Note: the PDK is modified. The flow below ran on IHP SG13G2 with a modified .lib file, in which the cells' delays, pin capacitances and power were randomly rescaled. The results are therefore not those of the original IHP SG13G2. The other PDK files (.lef, .gds, wire RC) are unchanged.

--- src/rtl/uart_pkt_pkg.sv ---
// rtl/uart_pkt_pkg.sv - shared packet sizes and FSM state types for the UART packet scheduler
package uart_pkt_pkg;

   localparam int PKT_BYTES = 23;
   localparam int PKT_BITS  = PKT_BYTES * 8;

   typedef logic [PKT_BITS-1:0] pkt_t;

   typedef enum logic [1:0] {
      EMPTY,
      FILLING,
      FULL
   } fill_state_e;

   typedef enum logic {
      IDLE,
      PENDING
   } out_state_e;

endpackage

--- src/rtl/uart_packet_scheduler_timer.sv ---
// rtl/uart_packet_scheduler_timer.sv - idle timer that flushes a partial packet (built only with UART_PKT_TIMEOUT_EN)
`ifdef UART_PKT_TIMEOUT_EN
module pkt_timeout_timer #(
   parameter int TIMEOUT_CYCLES = 100000
) (
   input  logic clk,
   input  logic rst,
   input  logic restart,
   input  logic enable,
   output logic expired
);

   localparam int CNT_W = $clog2(TIMEOUT_CYCLES + 1);
   localparam logic [CNT_W-1:0] CNT_LAST = CNT_W'(TIMEOUT_CYCLES - 1);

   logic [CNT_W-1:0] cnt_q, cnt_d;

   // Expiry is flagged on the last idle clock so the flush lands exactly TIMEOUT_CYCLES edges after the byte.
   assign expired = enable & (cnt_q == CNT_LAST);

   always_comb begin
      cnt_d = cnt_q;
      if (restart) begin
         cnt_d = '0;
      end else if (enable && !expired) begin
         cnt_d = cnt_q + 1'b1;
      end
   end

   always_ff @(posedge clk or posedge rst) begin
      if (rst) begin
         cnt_q <= '0;
      end else begin
         cnt_q <= cnt_d;
      end
   end

endmodule
`endif

--- src/rtl/uart_packet_scheduler.sv ---
// rtl/uart_packet_scheduler.sv - assembles UART bytes into ping-pong packet banks for the modulator
// UART_PKT_TIMEOUT_EN adds an idle timer that flushes partial packets zero-padded.
module uart_packet_scheduler #(
   parameter int PKT_BYTES      = 23,
   parameter int TIMEOUT_CYCLES = 100000
) (
   input  logic                             clk,
   input  logic                             rst,
   input  logic                             rx_valid,
   input  logic [7:0]                       rx_data,
   input  logic                             clear,
   output logic [PKT_BYTES*8-1:0]           pkt_data,
   output logic [$clog2(PKT_BYTES+1)-1:0]   pkt_len,
   output logic                             pkt_valid,
   input  logic                             pkt_ready,
   output logic                             overrun,
   output logic                             busy
);

   import uart_pkt_pkg::*;

   localparam int PKT_BITS = PKT_BYTES * 8;
   localparam int IDX_W    = $clog2(PKT_BYTES + 1);
   localparam logic [IDX_W-1:0] IDX_LAST = IDX_W'(PKT_BYTES);

   fill_state_e          fill_q, fill_d;
   out_state_e           out_q, out_d;
   logic [IDX_W-1:0]     idx_q, idx_d, idx_inc;
   logic [PKT_BITS-1:0]  fill_bank_q, fill_bank_d, fill_bank_wr;
   logic [PKT_BITS-1:0]  out_bank_q, out_bank_d;
   logic [IDX_W-1:0]     out_len_q, out_len_d;
   logic                 overrun_q, overrun_d;
   logic                 wr, timeout_hit, full_now, out_free, swap;

`ifdef UART_PKT_TIMEOUT_EN
   logic tmr_expired;

   pkt_timeout_timer #(
      .TIMEOUT_CYCLES(TIMEOUT_CYCLES)
   ) u_timer (
      .clk     (clk),
      .rst     (rst),
      .restart (wr | clear),
      .enable  (fill_q == FILLING),
      .expired (tmr_expired)
   );

   assign timeout_hit = tmr_expired & ~rx_valid & ~clear;
`else
   assign timeout_hit = 1'b0;
`endif

   always_comb begin
      wr      = rx_valid & ~clear & (fill_q != FULL);
      idx_inc = idx_q + 1'b1;

      // The fill bank is zeroed whenever it empties, so unwritten bytes are already padding.
      fill_bank_wr = fill_bank_q;
      if (wr) begin
         fill_bank_wr[PKT_BITS-1-8*int'(idx_q) -: 8] = rx_data;
      end

      // A bank completing on this edge hands off immediately, making FULL transient when the out bank is free.
      full_now = ~clear & ((fill_q == FULL) | (wr & (idx_inc == IDX_LAST)) | timeout_hit);
      out_free = (out_q == IDLE) | pkt_ready;
      swap     = full_now & out_free;

      fill_d      = fill_q;
      idx_d       = idx_q;
      fill_bank_d = fill_bank_q;
      out_d       = out_q;
      out_bank_d  = out_bank_q;
      out_len_d   = out_len_q;
      overrun_d   = rx_valid & ~clear & (fill_q == FULL);

      if (clear || swap) begin
         fill_d      = EMPTY;
         idx_d       = '0;
         fill_bank_d = '0;
      end else if (full_now) begin
         fill_d      = FULL;
         idx_d       = wr ? idx_inc : idx_q;
         fill_bank_d = fill_bank_wr;
      end else if (wr) begin
         fill_d      = FILLING;
         idx_d       = idx_inc;
         fill_bank_d = fill_bank_wr;
      end

      if (swap) begin
         out_d      = PENDING;
         out_bank_d = fill_bank_wr;
         out_len_d  = wr ? idx_inc : idx_q;
      end else if ((out_q == PENDING) && pkt_ready) begin
         out_d = IDLE;
      end
   end

   always_ff @(posedge clk or posedge rst) begin
      if (rst) begin
         fill_q      <= EMPTY;
         out_q       <= IDLE;
         idx_q       <= '0;
         fill_bank_q <= '0;
         out_bank_q  <= '0;
         out_len_q   <= '0;
         overrun_q   <= 1'b0;
      end else begin
         fill_q      <= fill_d;
         out_q       <= out_d;
         idx_q       <= idx_d;
         fill_bank_q <= fill_bank_d;
         out_bank_q  <= out_bank_d;
         out_len_q   <= out_len_d;
         overrun_q   <= overrun_d;
      end
   end

   assign pkt_data  = out_bank_q;
   assign pkt_len   = out_len_q;
   assign pkt_valid = (out_q == PENDING);
   assign overrun   = overrun_q;
   assign busy      = (fill_q != EMPTY) | pkt_valid;

endmodule

--- config.mk ---
export PLATFORM = ihp-sg13g2
export DESIGN_NAME = uart_packet_scheduler
export DESIGN_NICKNAME = d
export VERILOG_FILES = /design/src/rtl/uart_pkt_pkg.sv /design/src/rtl/uart_packet_scheduler_timer.sv /design/src/rtl/uart_packet_scheduler.sv
export SDC_FILE = /design/constraint.sdc
export NUM_CORES = 1
export LEC_CHECK = 0
export ABC_AREA = 1
export BUFFER_PORTS_ARGS = -buffer_cell sg13g2_buf_2
export CAP_MARGIN = 0
export CORE_MARGIN = 25
export CORE_UTILIZATION = 40
export CTS_CLUSTER_SIZE = 7
export DETAILED_ROUTE_END_ITERATION = 16
export LIB_FILES = /design/modified/sg13g2_stdcell_typ_1p20V_25C.lib
export MAX_ROUTING_LAYER = Metal4
export SLEW_MARGIN = 20
export SYNTH_ARGS = -nofsm -noshare
export SYNTH_HDL_FRONTEND = slang
export SYNTH_HIERARCHICAL = 1
export SYNTH_SLANG_ARGS = --single-unit
--- constraint.sdc ---
create_clock -name clk -period 10.6 [get_ports clk]
set_clock_uncertainty 0.05 [all_clocks]
set_input_delay 1.59 -clock clk [delete_from_list [all_inputs] [get_ports clk]]
set_output_delay 1.59 -clock clk [all_outputs]
set_load 0.02 [all_outputs]
--- ihp-sg13g2_excerpts/config.mk ---
# Excerpt of ihp-sg13g2/config.mk
# The design's config.mk overrides what is set with ?=.
export DONT_USE_CELLS += \
sg13g2_lgcp_1 \
sg13g2_sighold \
sg13g2_slgcp_1 \
sg13g2_dfrbp_2
export MIN_ROUTING_LAYER    ?= Metal2
export MAX_ROUTING_LAYER    ?= Metal5
--- ihp-sg13g2_excerpts/tech.lef ---
# Excerpt of ihp-sg13g2/lef/sg13g2_tech.lef
LAYER Metal2
  TYPE ROUTING ;
  DIRECTION VERTICAL ;
  PITCH 0.48 ;
  WIDTH 0.20 ;
END Metal2
LAYER Metal3
  TYPE ROUTING ;
  DIRECTION HORIZONTAL ;
  PITCH 0.42 ;
  WIDTH 0.20 ;
END Metal3
LAYER Metal4
  TYPE ROUTING ;
  DIRECTION VERTICAL ;
  PITCH 0.48 ;
  WIDTH 0.20 ;
END Metal4
LAYER Metal5
  TYPE ROUTING ;
  DIRECTION HORIZONTAL ;
  PITCH 0.42 ;
  WIDTH 0.20 ;
END Metal5
# Excerpt of ihp-sg13g2/lef/sg13g2_stdcell.lef
SITE CoreSite
  CLASS CORE ;
  SIZE 0.48 BY 3.78 ;
END CoreSite
--- ihp-sg13g2_excerpts/setRC.tcl ---
# Excerpt of ihp-sg13g2/setRC.tcl
# Resistance in kohm and capacitance in pF, per um of wire. Final timing uses extracted values instead.
set_layer_rc -layer Metal2 -resistance 2.53519E-03 -capacitance 1.69121E-04
set_layer_rc -layer Metal3 -resistance 1.54329E-03 -capacitance 1.82832E-04
set_layer_rc -layer Metal4 -resistance 6.31424E-04 -capacitance 1.66454E-04
set_layer_rc -layer Metal5 -resistance 6.84051E-04 -capacitance 8.57431E-05
set_wire_rc -signal -resistance 2.07259E-03 -capacitance 1.73072E-04
set_wire_rc -clock -resistance 2.48603E-03 -capacitance 1.44812E-04
--- ihp-sg13g2_excerpts/modified/cells.lib ---
/* modified .lib: these are not the original PDK's values */
/* An excerpt, not the whole library; the values are the modified ones that the flow read. Cells:
   for some kinds of gate, the type with the most total area after synthesis (run 1). It also covers
   part of the worst setup path after layout (run 1). Delay tables are given for some arcs of that
   path, cut to the rows and columns near its slews and loads. Further tables are examples, with
   their first few index points only. Everything else is left out. */
/* /design/modified/sg13g2_stdcell_typ_1p20V_25C.lib (modified) */
library (sg13g2_stdcell_typ_1p20V_25C) {
  delay_model : table_lookup;
  capacitive_load_unit (1,pf);
  leakage_power_unit : "1pW";
  time_unit : "1ns";
  voltage_unit : "1V";
  nom_voltage : 1.2;
  power_lut_template (POWER_7x7ds1) {
    variable_1 : input_transition_time;
    variable_2 : total_output_net_capacitance;
  }
  lu_table_template (TIMING_DELAY_7x7ds1) {
    variable_1 : input_net_transition;
    variable_2 : total_output_net_capacitance;
  }
  power_lut_template (passive_POWER_7x1ds1) {
    variable_1 : input_transition_time;
  }
  cell (sg13g2_a21oi_1) {
    area : 9.072;
    cell_leakage_power : 89.2921;
    pin (Y) {
      direction : "output";
      function : "!((A1*A2)+B1)";
      timing () {
        related_pin : "A1";
        timing_sense : negative_unate;
        timing_type : combinational;
        cell_rise (TIMING_DELAY_7x7ds1) {
          index_1 ("0.0186, 0.0966");
          index_2 ("0.001, 0.0234, 0.039");
          values ( \
            "0.0520703, 0.19836, 0.298297", \
            "0.0806391, 0.23439, 0.334797" \
          );
        }
      }
    }
    pin (A1) {
      direction : "input";
      capacitance : 0.00328517;
    }
    pin (A2) {
      direction : "input";
      capacitance : 0.00332394;
    }
    pin (B1) {
      direction : "input";
      capacitance : 0.00313734;
    }
  }
  cell (sg13g2_buf_1) {
    area : 7.2576;
    pin (X) {
      direction : "output";
      function : "A";
      timing () {
        related_pin : "A";
        timing_sense : positive_unate;
        timing_type : combinational;
        cell_rise (TIMING_DELAY_7x7ds1) {
          index_1 ("0.0966, 0.174, 0.3294");
          index_2 ("0.0234, 0.039, 0.0648, 0.108");
          values ( \
            "0.18355, 0.237236, 0.325569, 0.47358", \
            "0.210058, 0.263642, 0.352123, 0.499936", \
            "0.249326, 0.302809, 0.39089, 0.53853" \
          );
        }
      }
    }
    pin (A) {
      direction : "input";
      capacitance : 0.00199178;
    }
  }
  cell (sg13g2_buf_16) {
    area : 45.36;
    cell_leakage_power : 1149.87;
    pin (X) {
      direction : "output";
      function : "A";
    }
    pin (A) {
      direction : "input";
      capacitance : 0.0150039;
    }
  }
  cell (sg13g2_dfrbpq_1) {
    area : 48.9888;
    cell_leakage_power : 439.044;
    pin (Q) {
      direction : "output";
      function : "IQ";
      timing () {
        related_pin : "CLK";
        timing_sense : non_unate;
        timing_type : rising_edge;
        cell_rise (TIMING_DELAY_7x7ds1) {
          index_1 ("0.0186, 0.0966, 0.174");
          index_2 ("0.001, 0.0234");
          values ( \
            "0.206332, 0.292454", \
            "0.255926, 0.342807", \
            "0.289809, 0.37653" \
          );
        }
      }
    }
    pin (CLK) {
      direction : "input";
      capacitance : 0.00304665;
      internal_power () {
        rise_power (passive_POWER_7x1ds1) {
          index_1 ("0.0186, 0.0966");
          values ( \
            "0.0123724, 0.0119398" \
          );
        }
      }
    }
    pin (D) {
      direction : "input";
      capacitance : 0.00156158;
    }
    pin (RESET_B) {
      direction : "input";
      capacitance : 0.00559533;
    }
    ff (IQ,IQN) {
      clear : "RESET_B'";
      clocked_on : "CLK";
      next_state : "D";
    }
  }
  cell (sg13g2_inv_1) {
    area : 5.4432;
    cell_leakage_power : 52.9227;
    pin (Y) {
      direction : "output";
      function : "!(A)";
    }
    pin (A) {
      direction : "input";
      capacitance : 0.0028101;
    }
  }
  cell (sg13g2_inv_2) {
    area : 7.2576;
    pin (Y) {
      direction : "output";
      function : "!(A)";
      timing () {
        related_pin : "A";
        timing_sense : negative_unate;
        timing_type : combinational;
        cell_fall (TIMING_DELAY_7x7ds1) {
          index_1 ("0.0186, 0.0966, 0.174");
          index_2 ("0.001, 0.0468");
          values ( \
            "0.0197252, 0.0817003", \
            "0.0390086, 0.133664", \
            "0.0489769, 0.172357" \
          );
        }
      }
    }
    pin (A) {
      direction : "input";
      capacitance : 0.00556138;
    }
  }
  cell (sg13g2_nand2_1) {
    area : 7.2576;
    cell_leakage_power : 45.4975;
    pin (Y) {
      direction : "output";
      function : "!(A*B)";
      timing () {
        related_pin : "A";
        timing_sense : negative_unate;
        timing_type : combinational;
        cell_rise (TIMING_DELAY_7x7ds1) {
          index_1 ("0.0186, 0.0966");
          index_2 ("0.001, 0.0234");
          values ( \
            "0.0204462, 0.0781743", \
            "0.039335, 0.116562" \
          );
        }
      }
      internal_power () {
        related_pin : "B";
        rise_power (POWER_7x7ds1) {
          index_1 ("0.0186, 0.0966");
          index_2 ("0.001, 0.0234");
          values ( \
            "0.00205242, 0.00220766", \
            "0.00189191, 0.00206443" \
          );
        }
      }
    }
    pin (A) {
      direction : "input";
      capacitance : 0.00265506;
    }
    pin (B) {
      direction : "input";
      capacitance : 0.00273987;
    }
  }
  cell (sg13g2_nand2_2) {
    area : 10.8864;
    pin (Y) {
      direction : "output";
      function : "!(A*B)";
      timing () {
        related_pin : "A";
        timing_sense : negative_unate;
        timing_type : combinational;
        cell_rise (TIMING_DELAY_7x7ds1) {
          index_1 ("0.0186, 0.0966, 0.174");
          index_2 ("0.001, 0.0468");
          values ( \
            "0.0184003, 0.0780238", \
            "0.0350747, 0.116417", \
            "0.0431314, 0.146667" \
          );
        }
        cell_fall (TIMING_DELAY_7x7ds1) {
          index_1 ("0.0186, 0.0966, 0.174");
          index_2 ("0.001, 0.0468, 0.078");
          values ( \
            "0.0249831, 0.115638, 0.175486", \
            "0.0437978, 0.152897, 0.213472", \
            "0.0544135, 0.185259, 0.24955" \
          );
        }
      }
    }
    pin (A) {
      direction : "input";
      capacitance : 0.00514429;
    }
    pin (B) {
      direction : "input";
      capacitance : 0.00525608;
    }
  }
  cell (sg13g2_nor2_1) {
    area : 7.2576;
    pin (Y) {
      direction : "output";
      function : "!(A+B)";
      timing () {
        related_pin : "B";
        timing_sense : negative_unate;
        timing_type : combinational;
        cell_rise (TIMING_DELAY_7x7ds1) {
          index_1 ("0.0186, 0.0966");
          index_2 ("0.001, 0.0234");
          values ( \
            "0.0361526, 0.171242", \
            "0.0594847, 0.207252" \
          );
        }
      }
    }
    pin (A) {
      direction : "input";
      capacitance : 0.00288865;
    }
    pin (B) {
      direction : "input";
      capacitance : 0.00277311;
    }
  }
  cell (sg13g2_nor2b_1) {
    area : 9.072;
    cell_leakage_power : 113.324;
    pin (Y) {
      direction : "output";
      function : "!(A+!B_N)";
      internal_power () {
        related_pin : "B_N";
        rise_power (POWER_7x7ds1) {
          index_1 ("0.0186, 0.0966, 0.174");
          index_2 ("0.001, 0.0234");
          values ( \
            "0.00379828, 0.00394388", \
            "0.00371155, 0.00389792", \
            "0.00368252, 0.0038537" \
          );
        }
      }
    }
    pin (A) {
      direction : "input";
      capacitance : 0.00277731;
    }
    pin (B_N) {
      direction : "input";
      capacitance : 0.00215263;
    }
  }
  cell (sg13g2_or3_1) {
    area : 12.7008;
    cell_leakage_power : 63.4;
    pin (X) {
      direction : "output";
      function : "(A+B+C)";
      timing () {
        related_pin : "A";
        timing_sense : positive_unate;
        timing_type : combinational;
        cell_rise (TIMING_DELAY_7x7ds1) {
          index_1 ("0.0186, 0.0966");
          index_2 ("0.001, 0.0234");
          values ( \
            "0.0619741, 0.126909", \
            "0.101224, 0.166538" \
          );
        }
      }
    }
    pin (A) {
      direction : "input";
      capacitance : 0.00259423;
    }
    pin (B) {
      direction : "input";
      capacitance : 0.00252763;
    }
    pin (C) {
      direction : "input";
      capacitance : 0.00240308;
    }
  }
  cell (sg13g2_xnor2_1) {
    area : 14.5152;
    cell_leakage_power : 89.5928;
    pin (Y) {
      direction : "output";
      function : "!(A^B)";
      timing () {
        related_pin : "A";
        timing_sense : non_unate;
        timing_type : combinational;
        cell_rise (TIMING_DELAY_7x7ds1) {
          index_1 ("0.0186, 0.0966, 0.174");
          index_2 ("0.001, 0.0234, 0.039");
          values ( \
            "0.0734347, 0.25166, 0.373068", \
            "0.110616, 0.295087, 0.416987", \
            "0.133714, 0.332595, 0.455548" \
          );
        }
      }
    }
    pin (A) {
      direction : "input";
      capacitance : 0.00562179;
    }
    pin (B) {
      direction : "input";
      capacitance : 0.00508831;
    }
  }
}
# results with the modified .lib
# --- Yosys cells after proc, flatten, opt, wreduce, memory -nomap -nowiden ---
# Index checks and enable logic that the tools add are counted.
op_classes:
  mux: 12
  n_bitwise: 11
  n_addsub: 3
  reduce_logical: 5
  shifts: 2
  n_eq_ne: 3
ops:
  columns: ["cell", "count"]
  rows:
  - ["$mux W184", 4]
  - ["$shift A8 B33 Y191 const A", 1]
  - ["$shiftx A8 B33 Y191", 1]
  - ["$bwmux W184", 1]
  - ["$neg A9 Y33", 1]
  - ["$mux W5", 2]
  - ["$sub A8 B8 Y9 const A", 1]
  - ["$and A1 B1 Y1", 6]
  - ["$mux W2", 3]
  - ["$add A5 B1 Y5 const B", 1]
  - ["$eq A5 B5 Y1 const B", 1]
  - ["$reduce_bool A2 Y1", 2]
  - ["$or A1 B1 Y1", 3]
  - ["$reduce_bool A3 Y1", 1]
  - ["$eq A2 B2 Y1 const B", 1]
  - ["$mux W1", 2]
  - ["$ne A2 B2 Y1 const B", 1]
  - ["$not A1 Y1", 2]
  - ["$logic_and A1 B1 Y1", 1]
  - ["$logic_or A1 B1 Y1", 1]
totals:
  in_bits: 13
  output_inout_bits: 192
  word_cells: 43
  regBits: 382

# --- Longest topological paths before layout ---
# Gate-level depths: netlist (run 1).
depth:
  word_depth: 9
  mapped_depth: 18
  depth_no_buf: 12

# --- Worst setup path before layout (run 1) ---
# Ideal clock, no wire load.
synth_timing:
  path_type: "input-to-reg"
  from: "in rx_valid"
  to: "reg fill_bank_q[72]"
  t_required_ns: 10.394
  path_buffers: 7
  arrival_time_ns: 2.879
  stages: 18
  setup_ns: 0.156
  setup_slack_ns: 7.514
  cell_sequence: "inv_2 nor2_1 nand2_2 nor2_2 nand2_2 buf_4 nand2_2 nand2_2 buf_8 nand2_2 buf_8 nand3_1 buf_8 nand2_2 buf_8 buf_16 buf_16 nor2b_1"
synth_between:
  elab_chain_len: 8
  word_cells_on_any_way: 12
  cone_classes: "mux: 4; bitwise: 6; reduce/logical: 2"
synth_lines:
  columns: ["item", "line", "source"]
  rows:
  - ["from (decl)", "uart_packet_scheduler.sv:9", "input logic rx_valid,"]
  - ["$and A1 B1 Y1 (*) (2 in a row)", "uart_packet_scheduler.sv:54", "wr = rx_valid & ~clear & (fill_q != FULL);"]
  - ["$and A1 B1 Y1", "uart_packet_scheduler.sv:64", "full_now = ~clear & ((fill_q == FULL) | (wr & (idx_inc == IDX_LAST)) | timeout_hit);"]
  - ["$or A1 B1 Y1", "uart_packet_scheduler.sv:64", null]
  - ["$and A1 B1 Y1", "uart_packet_scheduler.sv:64", null]
  - ["$and A1 B1 Y1", "uart_packet_scheduler.sv:66", "swap = full_now & out_free;"]
  - ["$logic_or A1 B1 Y1", "uart_packet_scheduler.sv:76", "if (clear || swap) begin"]
  - ["$reduce_bool A3 Y1 (no line) or $mux W184 (tied branches)", null, null]
  - ["to (signal assigned)", "uart_packet_scheduler.sv:112", "fill_bank_q <= fill_bank_d;"]
  - ["to (decl)", "uart_packet_scheduler.sv:29", "logic [PKT_BITS-1:0] fill_bank_q, fill_bank_d, fill_bank_wr;"]
# Every way passes the cells marked *; elsewhere a longest branch is shown, timed or not. The select of a mux whose other input is x is not followed.
# A chain may end at the register's enable or synchronous reset.

# --- Worst setup path after layout (run 1) ---
layout_timing:
  from: "in rx_valid"
  to: "reg out_bank_q[172], in the netlist pkt_data[172]"
layout_between:
  elab_chain_len: 6
  word_cells_on_any_way: 7
  cone_classes: "mux: 1; bitwise: 6"
layout_lines:
  columns: ["item", "line", "source"]
  rows:
  - ["$and A1 B1 Y1 (*) (2 in a row)", "uart_packet_scheduler.sv:54", null]
  - ["$and A1 B1 Y1", "uart_packet_scheduler.sv:64", null]
  - ["$or A1 B1 Y1", "uart_packet_scheduler.sv:64", null]
  - ["$and A1 B1 Y1", "uart_packet_scheduler.sv:64", null]
  - ["$and A1 B1 Y1", "uart_packet_scheduler.sv:66", null]
  - ["to (signal assigned)", "uart_packet_scheduler.sv:113", "out_bank_q <= out_bank_d;"]
  - ["to (decl)", "uart_packet_scheduler.sv:30", "logic [PKT_BITS-1:0] out_bank_q, out_bank_d;"]
# Every way passes the cells marked *; elsewhere a longest branch is shown, timed or not.

# --- The excerpt's cells in the synthesized netlist (run 1) ---
synth_cells_by_type:
  columns: ["lib_cell", "count", "area_um2"]
  rows:
  - ["dfrbpq_1", 382, 18713.7]
  - ["nand2_1", 1025, 7439.0]
  - ["nor2b_1", 190, 1723.7]
  - ["buf_16", 11, 499.0]
  - ["nor2_1", 58, 420.9]
  - ["buf_1", 54, 391.9]
  - ["inv_1", 49, 266.7]
  - ["a21oi_1", 17, 154.2]
  - ["nand2_2", 9, 98.0]
  - ["inv_2", 4, 29.0]
  - ["xnor2_1", 1, 14.5]
  - ["or3_1", 1, 12.7]
  - ["other types (9)", 225, 2464.0]
  - ["total", 2026, 32227.4]

# --- Cell delays on the worst setup path of the routed design (run 1) ---
# With extracted wires. A load is pins plus wire; the timer also models wire resistance, so a delay can differ from the table's value at that load.
layout_launch:
  path_type: "input-to-reg"
  port_arrival_ns: 1.5900
layout_arcs:
  columns: ["lib_cell", "pins", "edge_in_out", "wire_delay_in_ns", "input_transition_ns", "load_cap_pF", "arc_delay_ns", "t_out_ns"]
  rows:
  - ["buf_2", "A to X", "rise to rise", 0.0000, 0.0001, 0.0103, 0.0754, 1.6655]
  - ["inv_2", "A to Y", "rise to fall", 0.0001, 0.0382, 0.0134, 0.0435, 1.7091]
  - ["nor2_1", "B to Y", "fall to rise", 0.0001, 0.0329, 0.0160, 0.1319, 1.8411]
  - ["nand2_2", "A to Y", "rise to fall", 0.0005, 0.1490, 0.0264, 0.1193, 1.9609]
  - ["nor2_2", "B to Y", "fall to rise", 0.0005, 0.0979, 0.0137, 0.1003, 2.0617]
  - ["nand2_2", "A to Y", "rise to fall", 0.0001, 0.0860, 0.0223, 0.0905, 2.1523]
  - ["nand2_2", "A to Y", "fall to rise", 0.0005, 0.0766, 0.0064, 0.0396, 2.1924]
  - ["nand2_2", "A to Y", "rise to fall", 0.0001, 0.0307, 0.0157, 0.0579, 2.2504]
  - ["nand2_2", "A to Y", "fall to rise", 0.0001, 0.0829, 0.0267, 0.0753, 2.3258]
  - ["nand2_1", "A to Y", "rise to fall", 0.0003, 0.0856, 0.0166, 0.1137, 2.4398]
  - ["nor2b_2", "A to Y", "fall to rise", 0.0002, 0.1060, 0.0493, 0.2170, 2.6570]
  - ["buf_1", "A to X", "rise to rise", 0.0010, 0.2212, 0.0267, 0.2330, 2.8911]
  - ["buf_1", "A to X", "rise to rise", 0.0003, 0.1426, 0.0320, 0.2287, 3.1201]
  - ["buf_1", "A to X", "rise to rise", 0.0006, 0.1681, 0.0474, 0.2893, 3.4099]
  - ["buf_1", "A to X", "rise to rise", 0.0022, 0.2436, 0.0293, 0.2476, 3.6597]
  - ["buf_1", "A to X", "rise to rise", 0.0006, 0.1554, 0.0358, 0.2460, 3.9062]
  - ["nand2_1", "A to Y", "rise to fall", 0.0003, 0.1865, 0.0051, 0.0831, 3.9897]
  - ["nand2_1", "A to Y", "fall to rise", 0.0000, 0.0607, 0.0040, 0.0399, 4.0296]
layout_path_end:
  arrival_time_ns: 4.0296
  t_required_ns: 10.7404
  setup_slack_ns: 6.7108

# results with the modified .lib
==> results of run 1 <==
## Yosys cell counts, drive strengths merged
library cell,number
buf,130
nand2,1034
or3,1
nand4,34
nand2b,17
xnor2,1
dfrbpq,382
inv,53
a21oi,17
nor2b,191
nand3,56
nor3,50
nor2,60
## state kept, by name, indices dropped and copies added, names as in the netlist
register / count
fill_bank_q: 184
idx_q: 5
overrun: 1
pkt_valid: 1
fill_q: 2
pkt_len: 5
pkt_data: 184
## worst max-delay path by stage
| stage | start | to | slack, ns | cells after the start |
|---|---|---|---|---|
| floorplan | rst | fill_bank_q[0] | 0.22 | 1 |
| global placement | rx_valid | pkt_data[176] | 6.48 | 18 |
| detailed placement | rx_valid | pkt_data[172] | 6.34 | 18 |
| CTS | rx_valid | pkt_data[172] | 6.73 | 18 |
| global route | rx_valid | pkt_data[172] | 6.49 | 18 |
| finish | rx_valid | pkt_data[172] | 6.71 | 18 |
## worst max-delay path, stage by stage
cell and delay, ns:
buf_2 0.08, inv_2 0.04, nor2_1 0.13, nand2_2 0.12
nor2_2 0.10, nand2_2 0.09, nand2_2 0.04, nand2_2 0.06
nand2_2 0.08, nand2_1 0.11, nor2b_2 0.22, buf_1 0.23
buf_1 0.23, buf_1 0.29, buf_1 0.25, buf_1 0.25
nand2_1 0.08, nand2_1 0.04
## final cells by class
class | count | area (um2)
clock buffer | 65 | 2948
clock inverter | 1 | 10.89
fill | 4671 | 42480
inverter | 53 | 295.7
multi-input combinational | 1461 | 11380
sequential | 382 | 18710
timing repair buffer | 415 | 3382
## cell usage in the layout, fill, tap and decap left out
cell type,n
dfrbpq_1,382
buf_16,65
buf_1,211
nand4_1,34
nand3_1,56
inv_2,4
nor3_1,50
inv_4,1
nor2b_1,190
nor2_2,2
nand2_2,9
buf_2,204
nor2_1,58
nand2b_1,17
a21oi_1,17
or3_1,1
nand2_1,1025
inv_1,49
xnor2_1,1
nor2b_2,1
## cells by family (layout without fill, tap and decap cells)
logic type	count (synthesis)	count (layout)
buffers and inverters	183	534
flip-flops	382	382
AND/OR/NAND/NOR	1443	1443
XOR/XNOR	1	1
AO/OA/AOI/OAI	17	17
## layer usage
layer / vias up / global-route usage / share of wire / routed length [um]
Metal5: - / - / 0 / 0
Metal2: 6427 / 0.2004 / 0.52 / 37330
Metal4: 0 / 0.003492 / 0.030 / 2123
Metal3: 269 / 0.1320 / 0.45 / 32110
Metal1: 7231 / - / - / -
## through the flow
step / utilization / worst slack, ns
final: 0.4637 / 6.711
after CTS: 0.4637 / 6.729
after floorplan: - / 0.2231
after global routing: 0.4637 / 6.494
after global placement: 0.4264 / 6.478
after detailed placement: 0.4264 / 6.338
## power breakdown
group	internal [mW]	switching, mW
Sequential	2.19	0.00243
Combinational	0.0192	0.0612
Clock	1.01	0.436
==> flow_summary.yaml, run 1 <==
run_status:
  status: "complete, no violations"
critical_path:
  worst_r2r_endpoint: "pkt_data[172]"
  regToRegStartpoint: "idx_q[0]"
  ff2ff_setup_slack_ns: 7.71
  critical_path_class: "input pin to flop"
  required_ns: 10.74
  crit_path_end_kind: "flop"
  start_kind: "input pin"
  crit_fanout: 8
  arrival_ns: 4.03
  ff2ff_path_depth: 15
synth:
  synth_area_um2: 32230
  ys_ff_latch: 382
  yosysWarnings: 3
  synth_simple_gate_area_frac: 0.3480
  synthMuxAreaShare: 0
  synth_top_cell_by_area: "dfrbpq_1"
  synth_nets: 2039
  synth_xor_area_frac: 0.0004504
  synth.distinct_cells: 21
  synth_comb_area_leader: "simple AND/OR/NAND/NOR gates"
  synth_compound_area_frac: 0.004785
  synthTopCellsByArea: "dfrbpq_1, nand2_1, nor2b_1, nand3_1, buf_16"
  synth-seq-area-share: 0.5807
  avgSynthCellArea_um2: 15.91
  synth_cells: 2026
  synth.top_cell.area_share: 0.5807
timing:
  worstMarginPinSlew_ns: 0.5055
  timing.hold.ws_ns: 0.2965
  drv_fanout: 0
  rsz0062_at_grt: "false"
  finalSetupViolCount: 0
  period_minus_slack_ns: 3.889
  fin_crit_sh: 0.3669
  tns_ns: 0
  max_freq_mhz: 257.1
  hold_violations: 0
  slew_headroom: 0.7984
  slew_violations: 0
cts:
  cts_resized: 0
  cts-buffers-inserted: 64
  cts_tree: "done"
  path_clk_slew_ns: 0.03
  clock-sinks: 382
  cts_setup_buffers: 0
  cts-root-buf: "buf_16"
  htreeDepth: 3
  cts_buffer_depth: 3
  postCtsHoldBufs: 0
  clkLatencyLatePin_ns: 0.35
grt:
  grt_pass1_vias: 14602
  grt_max_degree: 9
  gr-usage-all-layers: 0.1136
  grt_pass1_wl_um: 106600
  grt-ovfl-total: 0
  antenna_found_initial: 0
placed_design:
  port_buffers: 204
  place.gp.congestion: 0.6540
  dpl_cell_area_um2: 33780
  hpwl_um: 56340
  dp.cells: 2311
final_layout:
  nets: 2390
  drive_gt1_frac: 0.1203
  stdcell_count: 2377
  design_area_um2: 36730
  area.growth.synth_to_final_pct: 13.98
  diodes: 0
worst_hold_path:
  hold_end: "pkt_data[61]"
  hp-start: "pkt_data[61]"
  hp-class: "flop to flop"
  whs_path_depth: 2
die:
  ioPinCount: 205
  rows: 74
  num_tap_cells: 0
  die-area_um2: 111500
  die_w_um: 333.8
  start_util: 0.4068
  die_y_um: 333.8
  fp.coreArea_um2: 79220
detailed_routing:
  ant_nets: 0
  drc: 0
  drt_pass1_iterations: 4
  wl_per_cell_um: 30.11
  vias: 13927
  viasPerCell: 5.859
  drt_iter0_drc: 760
  wirelength_um: 71570
pwr:
  total_power_mw: 3.723
  cellPowerDensity_nw_per_um2: 101.3
  p_leak_nw: 1991
  vdd_drop_max_uv: 5052
flow_run:
  maxCapViolCount: 0
No activity file was read; power rests on OpenSTA's default activity.
==> inputs of run 2 (changes only) <==
Clock period 10.6 ns to 3.7 ns, I/O delays scaled along.
# results with the modified .lib
==> run 2 against run 1 <==
Final cell count rose by 0.50%. Sequential power grew to 2.9 times the previous value. Setup slack got worse by 5.6 ns. Non-clock buffer count is 12 higher. Register-to-register slack got worse by 6.6 ns. Via count grew 0.28%. Clock-buffer cell count is the same. Cell area grew 0.45%. Power grew to 2.9 times the previous value. Combinational power increased to 3.0 times the previous value. Largest cell class unchanged.
==> flow_summary.yaml, run 2 (same netlist as run 1, synthesis figures left out) <==
run_status:
  status: "complete, no violations"
cts:
  postCtsHoldBufs: 0
  cts_buffer_depth: 3
  cts_tree: "done"
  htreeDepth: 3
  cts_setup_buffers: 0
  cts-root-buf: "buf_16"
  clkLatencyLatePin_ns: 0.35
  clock-sinks: 382
  cts-buffers-inserted: 64
  cts_resized: 0
  path_clk_slew_ns: 0.03
detailed_routing:
  viasPerCell: 5.846
  drc: 0
  ant_nets: 0
  wl_per_cell_um: 29.84
  drt_pass1_iterations: 5
  wirelength_um: 71300
  drt_iter0_drc: 782
  vias: 13966
critical_path:
  crit_fanout: 8
  critical_path_class: "flop to flop"
  crit_path_end_kind: "flop"
  cp_num_buf_inv: 4
  crit_slowest_cell: "dfrbpq_1"
  crit_chain: "nand3_1 > nor2_1 > nand2_2 > nand2_2 > nand2_2 > nand2_2 > buf_1 > nand2_1 > nor2b_2 > buf_2 > buf_1 > buf_1 > nand2_1 > nand2_1"
  slowest_delay_ns: 0.38
  critPathTopFamily: "simple AND/OR/NAND/NOR gates"
  required_ns: 3.84
  arrival_ns: 2.69
  start_kind: "flop"
  cp_common_cell: "nand2_2"
timing:
  fin_crit_sh: 0.6882
  slew_violations: 0
  slew_headroom: 0.8128
  period_minus_slack_ns: 2.546
  drv_fanout: 0
  finalSetupViolCount: 0
  hold_violations: 0
  rsz0062_at_grt: "false"
  worstMarginPinSlew_ns: 0.4694
  max_freq_mhz: 392.7
  tns_ns: 0
grt:
  grt_pass1_vias: 14613
  grt-ovfl-total: 0
  gr-usage-all-layers: 0.1138
  grt_pass1_wl_um: 106900
  antenna_found_initial: 0
  grt_max_degree: 9
pwr:
  vdd_drop_max_uv: 12410
  p_leak_nw: 1982
  cellPowerDensity_nw_per_um2: 289.1
placed_design:
  hpwl_um: 56260
  port_buffers: 204
  dp.cells: 2323
  place.gp.congestion: 0.6519
final_layout:
  layout_common_cells: "nand2_1, dfrbpq_1, buf_2, buf_1, nor2b_1"
  layout_commonest_cell: "nand2_1"
  fin_util: 0.4658
  nets: 2402
  fillers: 4693
  drive_gt1_frac: 0.1272
  area.growth.synth_to_final_pct: 14.50
  stdcell_count: 2389
  diodes: 0
die:
  fp.coreArea_um2: 79220
  ioPinCount: 205
  die_w_um: 333.8
  rows: 74
  die-area_um2: 111500
  start_util: 0.4068
  num_tap_cells: 0
  die_y_um: 333.8
flow_run:
  maxCapViolCount: 0
worst_hold_path:
  hp-class: "flop to flop"
==> run 2: changes by cell type in the layout (fill, tap and decap cells not counted) <==
cell / previous run / this run
buf_8: 0 / 3
buf_1: 211 / 206
buf_2: 204 / 218
inv_1: 49 / 48
inv_4: 1 / 2
==> run 2: power by group <==
part | internal [mW] | switching [mW]
clock network | 2.90 | 1.25
logic | 0.0598 | 0.178
registers | 6.27 | 0.00729
==> run 2: routing by layer <==
| metal | global-route usage | wire length [um] | vias to the layer above |
|---|---|---|---|
| Metal5 | - | 0 | - |
| Metal4 | 0.0004934 | 1990 | 0 |
| Metal3 | 0.1345 | 32540 | 238 |
| Metal2 | 0.2011 | 36770 | 6467 |
| Metal1 | - | - | 7261 |
==> run 2: worst reg2reg max path, delay by kind of cell, from the launching register on <==
kind | cells | stage delay [ns]
and+or+nand+nor | 10 | 1.12
buffers and inverters | 4 | 0.84
DFF | 1 | 0.38
==> run 2: path summary, 6_finish.rpt <==
check	startpoint	endpoint	slack, ns	cells past startpoint
worst max-delay path	idx_q[0]	pkt_data[14]	1.15	14
worst min-delay path	pkt_data[91]	pkt_data[91]	0.30	2
worst max register to register	idx_q[0]	pkt_data[14]	1.15	14
worst min register to register	pkt_data[91]	pkt_data[91]	0.30	2
max in group asynchronous	rst	fill_bank_q[0]	1.97	6
min in group asynchronous	rst	fill_bank_q[55]	0.63	3
==> run 2: final cells by class <==
| type | count | area (um2) | share of cell area |
|---|---|---|---|
| sequential | 382 | 18710 | 0.5071 |
| multi-input combinational | 1461 | 11380 | 0.3085 |
| timing repair buffer | 427 | 3544 | 0.09603 |
| clock buffer | 65 | 2948 | 0.07990 |
| inverter | 53 | 301.2 | 0.008162 |
| clock inverter | 1 | 10.89 | 0.0002950 |
==> run 2: metrics by stage <==
step	total power, mW	area, um2	hold WS [ns]	worst slack (ns)
after floorplan	6.534	32230	0.2888	0.6469
after global placement	6.574	33940	0.2834	0.9065
after detailed placement	6.577	33940	0.2850	0.8569
after CTS	10.70	36900	0.2783	1.203
after global routing	10.87	36900	0.2792	0.9594
final	10.67	36900	0.2954	1.154
==> inputs of run 3 (changes only) <==
Clock period 3.7 ns to 2.19 ns, I/O delays scaled along.
# results with the modified .lib
==> run 3 against run 2 <==
Cell area is 3.1% higher. Worst hold slack worse by 0.19 ns. Sequential share of layout area down 1.5 points. Register-to-register slack worse by 0.99 ns. Power is 70% higher. Critical endpoint is now pkt_data[140]. Largest cell class unchanged. Largest power group unchanged. Highest routed layer unchanged.
==> flow_summary.yaml, run 3 (same netlist as run 1, synthesis figures left out) <==
run_status:
  status: "complete, no violations"
pwr:
  p_leak_nw: 1951
  cellPowerDensity_nw_per_um2: 476.1
  total_power_mw: 18.11
  vdd_drop_max_uv: 8098
timing:
  drv_fanout: 0
  finalSetupViolCount: 0
  period_minus_slack_ns: 2.023
  slew_headroom: 0.8398
  fin_ws_ns: 0.1666
  tns_ns: 0
  fin_crit_sh: 0.9239
  slew_violations: 0
  max_freq_mhz: 494.2
  timing.hold.ws_ns: 0.1039
  hold_violations: 0
  worstMarginPinSlew_ns: 0.4016
  rsz0062_at_grt: "false"
grt:
  grt-ovfl-total: 0
  grt_pass1_wl_um: 109200
  antenna_found_initial: 0
  grt_max_degree: 9
  gr-usage-all-layers: 0.1166
  grt_pass1_vias: 14877
placed_design:
  hpwl_um: 57290
  dpl_cell_area_um2: 35070
  port_buffers: 204
  place.gp.congestion: 0.6525
  dp.cells: 2372
  post-place-ws_ns: 0.08310
final_layout:
  nets: 2453
  drive_gt1_frac: 0.1533
  fillers: 4642
  fin_util: 0.4803
  stdcell_count: 2440
  diodes: 0
  area.growth.synth_to_final_pct: 18.05
  layout_commonest_cell: "nand2_1"
  design_area_um2: 38040
  layout_common_cells: "nand2_1, dfrbpq_1, buf_2, nor2b_1, buf_1"
worst_hold_path:
  hp-class: "input pin to flop"
cts:
  clock-sinks: 382
  cts-root-buf: "buf_16"
  cts_buffer_depth: 3
  htreeDepth: 3
  clkLatencyLatePin_ns: 0.35
  postCtsHoldBufs: 0
  path_clk_slew_ns: 0.03
  cts-buffers-inserted: 64
  cts_tree: "done"
detailed_routing:
  wl_per_cell_um: 30.02
  wirelength_um: 73250
  wl_metal4_um: 1955
  drt_iter0_drc: 709
  drt_pass1_iterations: 4
  viasPerCell: 5.830
  drc: 0
  vias: 14225
  wl_metal3_um: 32900
  ant_nets: 0
  wl_metal2_um: 38400
die:
  die-area_um2: 111500
  num_tap_cells: 0
  die_w_um: 333.8
  ioPinCount: 205
  rows: 74
  start_util: 0.4068
  fp.coreArea_um2: 79220
  die_y_um: 333.8
flow_run:
  maxCapViolCount: 0
critical_path:
  critical_path_class: "flop to flop"
  start_kind: "flop"
  crit_fanout: 8
  required_ns: 2.34
  arrival_ns: 2.17
  crit_path_end_kind: "flop"
==> run 3: cell types whose count changed in the layout (fill, tap and decap cells not counted) <==
| cell | change |
|---|---|
| buf_8 | +39 |
| buf_2 | +28 |
| buf_1 | -18 |
| buf_16 | +2 |
| dfrbpq_1 | -1 |
| dfrbpq_2 | +1 |
| inv_4 | -1 |
| inv_8 | +1 |
==> run 3: final timing paths <==
check	from	depth (start not counted)	slack (ns)	endpoint
max reg2reg	idx_q[2]	12	0.17	pkt_data[140]
max	idx_q[2]	12	0.17	pkt_data[140]
min	clear	2	0.10	overrun
max in group asynchronous	rst	5	1.10	pkt_len[1]
min in group asynchronous	rst	2	0.24	fill_bank_q[180]
min reg2reg	pkt_data[178]	2	0.30	pkt_data[178]
==> run 3: cell type report <==
| type | count | area, um2 | area share |
|---|---|---|---|
| clock buffers | 65 | 2948 | 0.07750 |
| multi-input cells | 1461 | 11380 | 0.2992 |
| clock inverters | 1 | 10.89 | 0.0002862 |
| repair buffers | 478 | 4678 | 0.1229 |
| flip-flops and latches | 382 | 18720 | 0.4919 |
| inverters | 53 | 308.4 | 0.008108 |
==> run 3: critical path: stages, from the launching register on <==
cell	delay, ns
dfrbpq_1	0.35
nand3_1	0.22
nand2_1	0.08
nand2_1	0.15
nand2_1	0.11
nand2_1	0.09
inv_2	0.07
buf_1	0.21
buf_1	0.24
nand3_1	0.12
nand2_1	0.08
nand2_1	0.08
nand2_1	0.04
==> run 3: power breakdown <==
part           internal (mW)  switching (mW)  total [mW]
Combinational          0.139           0.309       0.448
Clock                   4.91            2.15        7.06
Sequential              10.6          0.0124        10.6
Total                   15.6            2.47        18.1
==> run 3: timing repair <==
action | in CTS | in global routing
setup endpoints to repair | 0 | 43
resized for setup | 0 | 3
setup buffers | 0 | 2
==> run 3: layer usage <==
metal	vias to the layer above	GRT usage	share of wire
Metal3	249	0.1371	0.45
Metal1	7360	-	-
Metal5	-	-	0
Metal4	0	0.002012	0.027
Metal2	6616	0.2053	0.52
